--- config.mk ---
export PLATFORM = ihp-sg13g2
export DESIGN_NAME = pong_frame_renderer
export DESIGN_NICKNAME = d
export VERILOG_FILES = /design/src/rtl/pong_frame_renderer.sv
export SDC_FILE = /design/constraint.sdc
export NUM_CORES = 1
export LEC_CHECK = 0
export ABC_AREA = 1
export BUFFER_PORTS_ARGS = -buffer_cell sg13g2_buf_2
export CAP_MARGIN = 20
export CELL_PAD_IN_SITES_DETAIL_PLACEMENT = 2
export CELL_PAD_IN_SITES_GLOBAL_PLACEMENT = 2
export CORE_UTILIZATION = 30
export DETAILED_ROUTE_END_ITERATION = 10
export GPL_ROUTABILITY_DRIVEN = 0
export PLACE_DENSITY = 0.66
export SYNTH_ARGS = -nofsm -noshare
export SYNTH_HDL_FRONTEND = slang
export SYNTH_SLANG_ARGS = --single-unit
--- constraint.sdc ---
create_clock -name clk -period 4 [get_ports clk]
set_input_delay 1.2 -clock clk [delete_from_list [all_inputs] [get_ports clk]]
set_output_delay 1.2 -clock clk [all_outputs]
set_load 0.05 [all_outputs]
--- src/rtl/pong_frame_renderer.sv ---
// pong_frame_renderer: snapshots arena/ball/paddle state per frame and streams raster pixels over valid/ready.
// Define PONG_RENDER_BORDER_EN to also paint the arena edge in FG_COLOR.
module pong_frame_renderer #(
  parameter int BALL_SIZE = 8,
  parameter int PADDLE_W = 4,
  parameter int PADDLE_H = 32,
  parameter logic [7:0] FG_COLOR = 8'hFF,
  parameter logic [7:0] BG_COLOR = 8'h00
) (
  input  logic        clk,
  input  logic        rst,
  input  logic [31:0] dimensions,
  input  logic [31:0] ballPosition,
  input  logic [31:0] leftPaddlePosition,
  input  logic [31:0] rightPaddlePosition,
  input  logic        frameStart,
  input  logic        pixelReady,
  output logic        pixelValid,
  output logic [7:0]  pixelData,
  output logic        pixelFirst,
  output logic        pixelLast,
  output logic        frameBusy,
  output logic        frameDone
);
  typedef enum logic [1:0] {IDLE, LATCH, STREAM, DONE} state_t;
  state_t state_q, state_d;
  logic [31:0] dim_q, dim_d, ball_q, ball_d, lpad_q, lpad_d, rpad_q, rpad_d;
  logic [15:0] x_q, x_d, y_q, y_d;
  logic valid_q, valid_d, first_q, first_d, last_q, last_d;
  logic [7:0] data_q, data_d;
  logic row_end, hit, border;

  // 17-bit compares so objects placed near 16'hFFFF cannot wrap onto the screen
  function automatic logic covers(input logic [31:0] pos, input logic [15:0] cx, input logic [15:0] cy,
                                  input logic [16:0] sw, input logic [16:0] sh);
    return ({1'b0, cx} >= {1'b0, pos[31:16]}) && ({1'b0, cx} < {1'b0, pos[31:16]} + sw) &&
           ({1'b0, cy} >= {1'b0, pos[15:0]}) && ({1'b0, cy} < {1'b0, pos[15:0]} + sh);
  endfunction

  always_comb begin
    state_d = state_q;
    dim_d = dim_q;
    ball_d = ball_q;
    lpad_d = lpad_q;
    rpad_d = rpad_q;
    x_d = x_q;
    y_d = y_q;
    row_end = x_q == dim_q[31:16] - 16'd1;
    case (state_q)
      IDLE: state_d = frameStart ? LATCH : IDLE;
      LATCH: begin
        dim_d = dimensions;
        ball_d = ballPosition;
        lpad_d = leftPaddlePosition;
        rpad_d = rightPaddlePosition;
        x_d = '0;
        y_d = '0;
        state_d = (dimensions[31:16] == '0 || dimensions[15:0] == '0) ? DONE : STREAM;
      end
      STREAM: if (valid_q && pixelReady) begin
        x_d = row_end ? '0 : x_q + 16'd1;
        y_d = row_end ? y_q + 16'd1 : y_q;
        state_d = (row_end && y_q == dim_q[15:0] - 16'd1) ? DONE : STREAM;
      end
      default: state_d = IDLE;
    endcase
    // the output register always holds the pixel at (x_d, y_d), so it is stable during stalls
    valid_d = state_d == STREAM;
    hit = covers(ball_d, x_d, y_d, 17'(BALL_SIZE), 17'(BALL_SIZE)) ||
          covers(lpad_d, x_d, y_d, 17'(PADDLE_W), 17'(PADDLE_H)) ||
          covers(rpad_d, x_d, y_d, 17'(PADDLE_W), 17'(PADDLE_H));
`ifdef PONG_RENDER_BORDER_EN
    border = x_d == '0 || x_d == dim_d[31:16] - 16'd1 || y_d == '0 || y_d == dim_d[15:0] - 16'd1;
`else
    border = 1'b0;
`endif
    data_d = valid_d ? ((hit || border) ? FG_COLOR : BG_COLOR) : 8'h00;
    first_d = valid_d && x_d == '0 && y_d == '0;
    last_d = valid_d && x_d == dim_d[31:16] - 16'd1;
  end

  always_ff @(posedge clk) begin
    if (rst) begin
      state_q <= IDLE;
      dim_q <= '0;
      ball_q <= '0;
      lpad_q <= '0;
      rpad_q <= '0;
      x_q <= '0;
      y_q <= '0;
      valid_q <= 1'b0;
      first_q <= 1'b0;
      last_q <= 1'b0;
      data_q <= 8'h00;
    end else begin
      state_q <= state_d;
      dim_q <= dim_d;
      ball_q <= ball_d;
      lpad_q <= lpad_d;
      rpad_q <= rpad_d;
      x_q <= x_d;
      y_q <= y_d;
      valid_q <= valid_d;
      first_q <= first_d;
      last_q <= last_d;
      data_q <= data_d;
    end
  end

  assign pixelValid = valid_q;
  assign pixelData = data_q;
  assign pixelFirst = first_q;
  assign pixelLast = last_q;
  assign frameBusy = state_q == LATCH || state_q == STREAM;
  assign frameDone = state_q == DONE;
endmodule

==> summary.md <==
| Metric | Value |
|---|---|
| Main synth FF type | `dfrbpq_1` |
| Clock root cell | `buf_16` |
| Clock Skews | `0.01735 ns` |
| Register Area | `0.008132 sq mm` |
| Synth Area per Inst | `11.98 sq um` |
| Seq/Total Area, Yosys | `0.3365` |
| Slowest library cell on the worst path | `nand3_1` |
| Synth unique cells | `37` |
| Final period utilization | `0.9615` |
| Final TNS setup | `0 ns` |
| Clock buffer count from CTS | `49` |
| Required @ worst endpoint | `4.19 ns` |
| Peak VDD IR | `6690 uV` |
| Critical path data arrival time | `4.04 ns` |
| Via Count | `13,440` |
| Worst-margin pin slew | `0.5480 ns` |
| Cts hold-fix bufs | `0` |
| DR DRC count | `0` |
| CP delay by family, top | `simple AND/OR/NAND/NOR gates` |
| Flops & latches, synth | `166` |
| Drt wl/cell | `27.62 um` |
| Starting Density | `0.3051` |
| Critical Path Max Stage Delay | `0.17 ns` |
| Metal3 routed WL | `32.96 mm` |
| Post-synthesis cell area | `0.02417 sq mm` |
| Largest net degree at the start of global routing | `17` |
| Max-fanout violation count | `1` |
| DRT iter0 DRCs | `517` |
| Worst setup EP type | `flip-flop` |
| TAP cells | `0` |
| Die height | `318.8 um` |
| Worst Setup SP | `pixelReady` |
| Leakage | `3123 nW` |
| Filler cells | `5,776` |
| Setup WS pre-CTS | `-0.2843 ns` |
| First-pass GRT wire length | `106.4 mm` |
| Skew-Pair Late Insertion Delay | `0.32 ns` |
| GRT overflow | `0` |
| Hold Startpoint | `dim_q[14]` |
| Antenna Cells | `0` |
| Endpoints failing setup | `0` |
| Setup ws final | `0.1541 ns` |
| Vias in the first global route | `15,060` |
| Ys Warns | `1` |
| Longest Clk Path Bufs | `3` |
| HPWL after DPL | `58.48 mm` |
| Synth-to-layout area growth | `24.84%` |
| Startpoint types | `input pin` |
| Metal4 WL | `746 um` |
| WL final | `69.72 mm` |
| Final ANT Viol Nets | `0` |
| Pwr dens | `192.2 mW/mm^2` |
| Placement Rows | `74` |
| Post-layout net count | `2,652` |
| Status | `complete, but fails checks` |
| Slew Viols, Final | `0` |
| Number of top-level pins | `145` |
| Total GRT Usage | `0.09093` |
| Post-route insts no fill | `2,524` |
| Fin crit period | `3.846 ns` |
| Failing checks | `fanout limit` |
| Num Clock Sinks | `166` |
| CTS tree | `done` |
| Initial antenna violation count | `0` |
| Critical setup path kind | `in -> reg` |
| Hold Path Class | `reg -> reg` |
| Post-layout util | `0.3809` |
| Worst slew margin | `0.7814` |
| Via/cell ratio | `5.326` |
| Post-Syn Instances | `2,017` |
| Die ar. | `0.1017 sq mm` |
| R2R Path Start | `dim_q[17]` |
| Max H-tree Level | `5` |
| Reg clk slew, reported paths | `0.02 ns` |
| Max-cap violations | `0` |
| Pre-antenna DRT Iters | `4` |
| Multi-input logic area | `0.01340 sq mm` |
| Die X | `318.8 um` |
| Crit path max fanout | `8` |
| Final Hold Vio Count | `0` |
| Port Buffers | `144` |
| Share of layout cells above drive strength 1 | `0.1442` |
| Inst Count DP | `2,439` |
| Max Freq | `260.0 MHz` |
| Worst Path Buf+Inv | `8` |
| Core Area | `0.07922 sq mm` |
| Metal2 Wirelength | `36.01 mm` |
-- layout by cell type, fill, tap and decap left out, drive strengths merged --
cell and n:
nor3 45, xnor2 110, a21oi 76, nand4 21
nand3b 8, inv 230, a22oi 53, nor4 27
nand3 56, nor2 331, mux2 6, tiehi 166
nor2b 25, or2 1, nand2b 140, nand2 358
a221oi 2, xor2 17, o21ai 168, and2 10
dfrbpq 166, and3 1, a21o 4, buf 503
-- power by group --
group          internal (mW)  switching, mW
registers               2.37         0.0234
clock network           1.78          0.703
logic                  0.348          0.573
total                   4.50           1.30
-- repair_timing --
action / 4_1_cts / 5_1_grt
endpoints found under the setup margin: 0 / 2
gates resized for setup: 0 / 57
setup buffers: 0 / 30
hold endpoints to repair: 0 / 0
-- stage by stage --
step,area [sq um],power (mW),hold WS (ns)
finish,30170,5.800,0.3203
global route,30170,6.056,0.3558
CTS,29700,5.825,0.3276
detailed placement,27440,3.311,0.3143
global placement,27440,3.282,0.3159
floorplan,25370,3.048,0.2803
-- metal layers --
| layer | part of all wire | GRT usage | vias up |
|---|---|---|---|
| Metal1 | - | - | 7301 |
| Metal2 | 0.52 | 0.2112 | 6052 |
| Metal3 | 0.47 | 0.1563 | 89 |
| Metal4 | 0.011 | 0.0009211 | 0 |
| Metal5 | 0 | 0 | - |
-- cell usage after synthesis (2+ instances only) --
master | instances | share of area
nor4_1 | 27 | 0.012
nand3_1 | 56 | 0.021
nand2_2 | 17 | 0.0077
inv_2 | 10 | 0.0030
a22oi_1 | 53 | 0.024
nand4_1 | 21 | 0.0095
nor3_2 | 7 | 0.0047
buf_8 | 4 | 0.0039
nor2b_1 | 18 | 0.0068
a21o_1 | 3 | 0.0016
mux2_1 | 6 | 0.0045
a221oi_1 | 2 | 0.0012
nand2_1 | 341 | 0.10
nor2b_2 | 7 | 0.0037
nand2b_2 | 3 | 0.0018
a21oi_2 | 2 | 0.0012
xor2_1 | 17 | 0.010
buf_4 | 11 | 0.0066
o21ai_1 | 168 | 0.063
nand2b_1 | 137 | 0.051
buf_16 | 4 | 0.0075
and2_1 | 10 | 0.0038
nor2_1 | 315 | 0.095
a21oi_1 | 74 | 0.028
nand3b_1 | 8 | 0.0042
inv_1 | 207 | 0.047
inv_4 | 7 | 0.0032
buf_1 | 122 | 0.037
buf_2 | 26 | 0.0098
dfrbpq_1 | 166 | 0.34
xnor2_1 | 110 | 0.066
nor3_1 | 38 | 0.014
nor2_2 | 16 | 0.0072
-- flip-flops by register name, summed over array words and instances, names as in the netlist --
signal	count
pixelData	1
pixelLast	1
y_q	16
pixelFirst	1
rpad_q	32
dim_q	32
lpad_q	32
ball_q	32
state_q	2
x_q	16
pixelValid	1
-- area by class of cell --
type | count | share of cell area
Clock buffer | 49 | 0.07366
Clock inverter | 6 | 0.001082
Inverter | 224 | 0.04275
Multi-Input combinational cell | 1459 | 0.4443
Sequential cell | 166 | 0.2695
Tie cell | 166 | 0.03993
Timing Repair Buffer | 454 | 0.1288
-- worst paths after layout --
path | to | slack, ns | depth (start not counted)
worst min register to register | dim_q[14] | 0.32 | 2
worst max-delay path | pixelData[6] | 0.15 | 35
worst min-delay path | dim_q[14] | 0.32 | 2
worst max register to register | pixelData[6] | 0.41 | 32
-- cell families (layout without fill, tap and decap cells) --
kind of cell / Yosys count / in the layout / synth area share
DFF: 166 / 166 / 0.3365
xor gates and xnor gates: 127 / 127 / 0.07628
other: 1 / 166 / 0.0003003
AOI/OAI and AO/OA: 303 / 303 / 0.1192
buffers and inverters: 391 / 733 / 0.1172
and+or+nand+nor: 1023 / 1023 / 0.3460
muxes: 6 / 6 / 0.004505
-- worst register-to-register path: cells and delay by family, from the launching register on --
family	cells	stage delay [ns]
flops	1	0.24
buf+inv	6	0.53
simple gates	24	2.52
compound gates	1	0.08
xor+xnor	1	0.10
No activity file was read; power rests on OpenSTA's default activity.
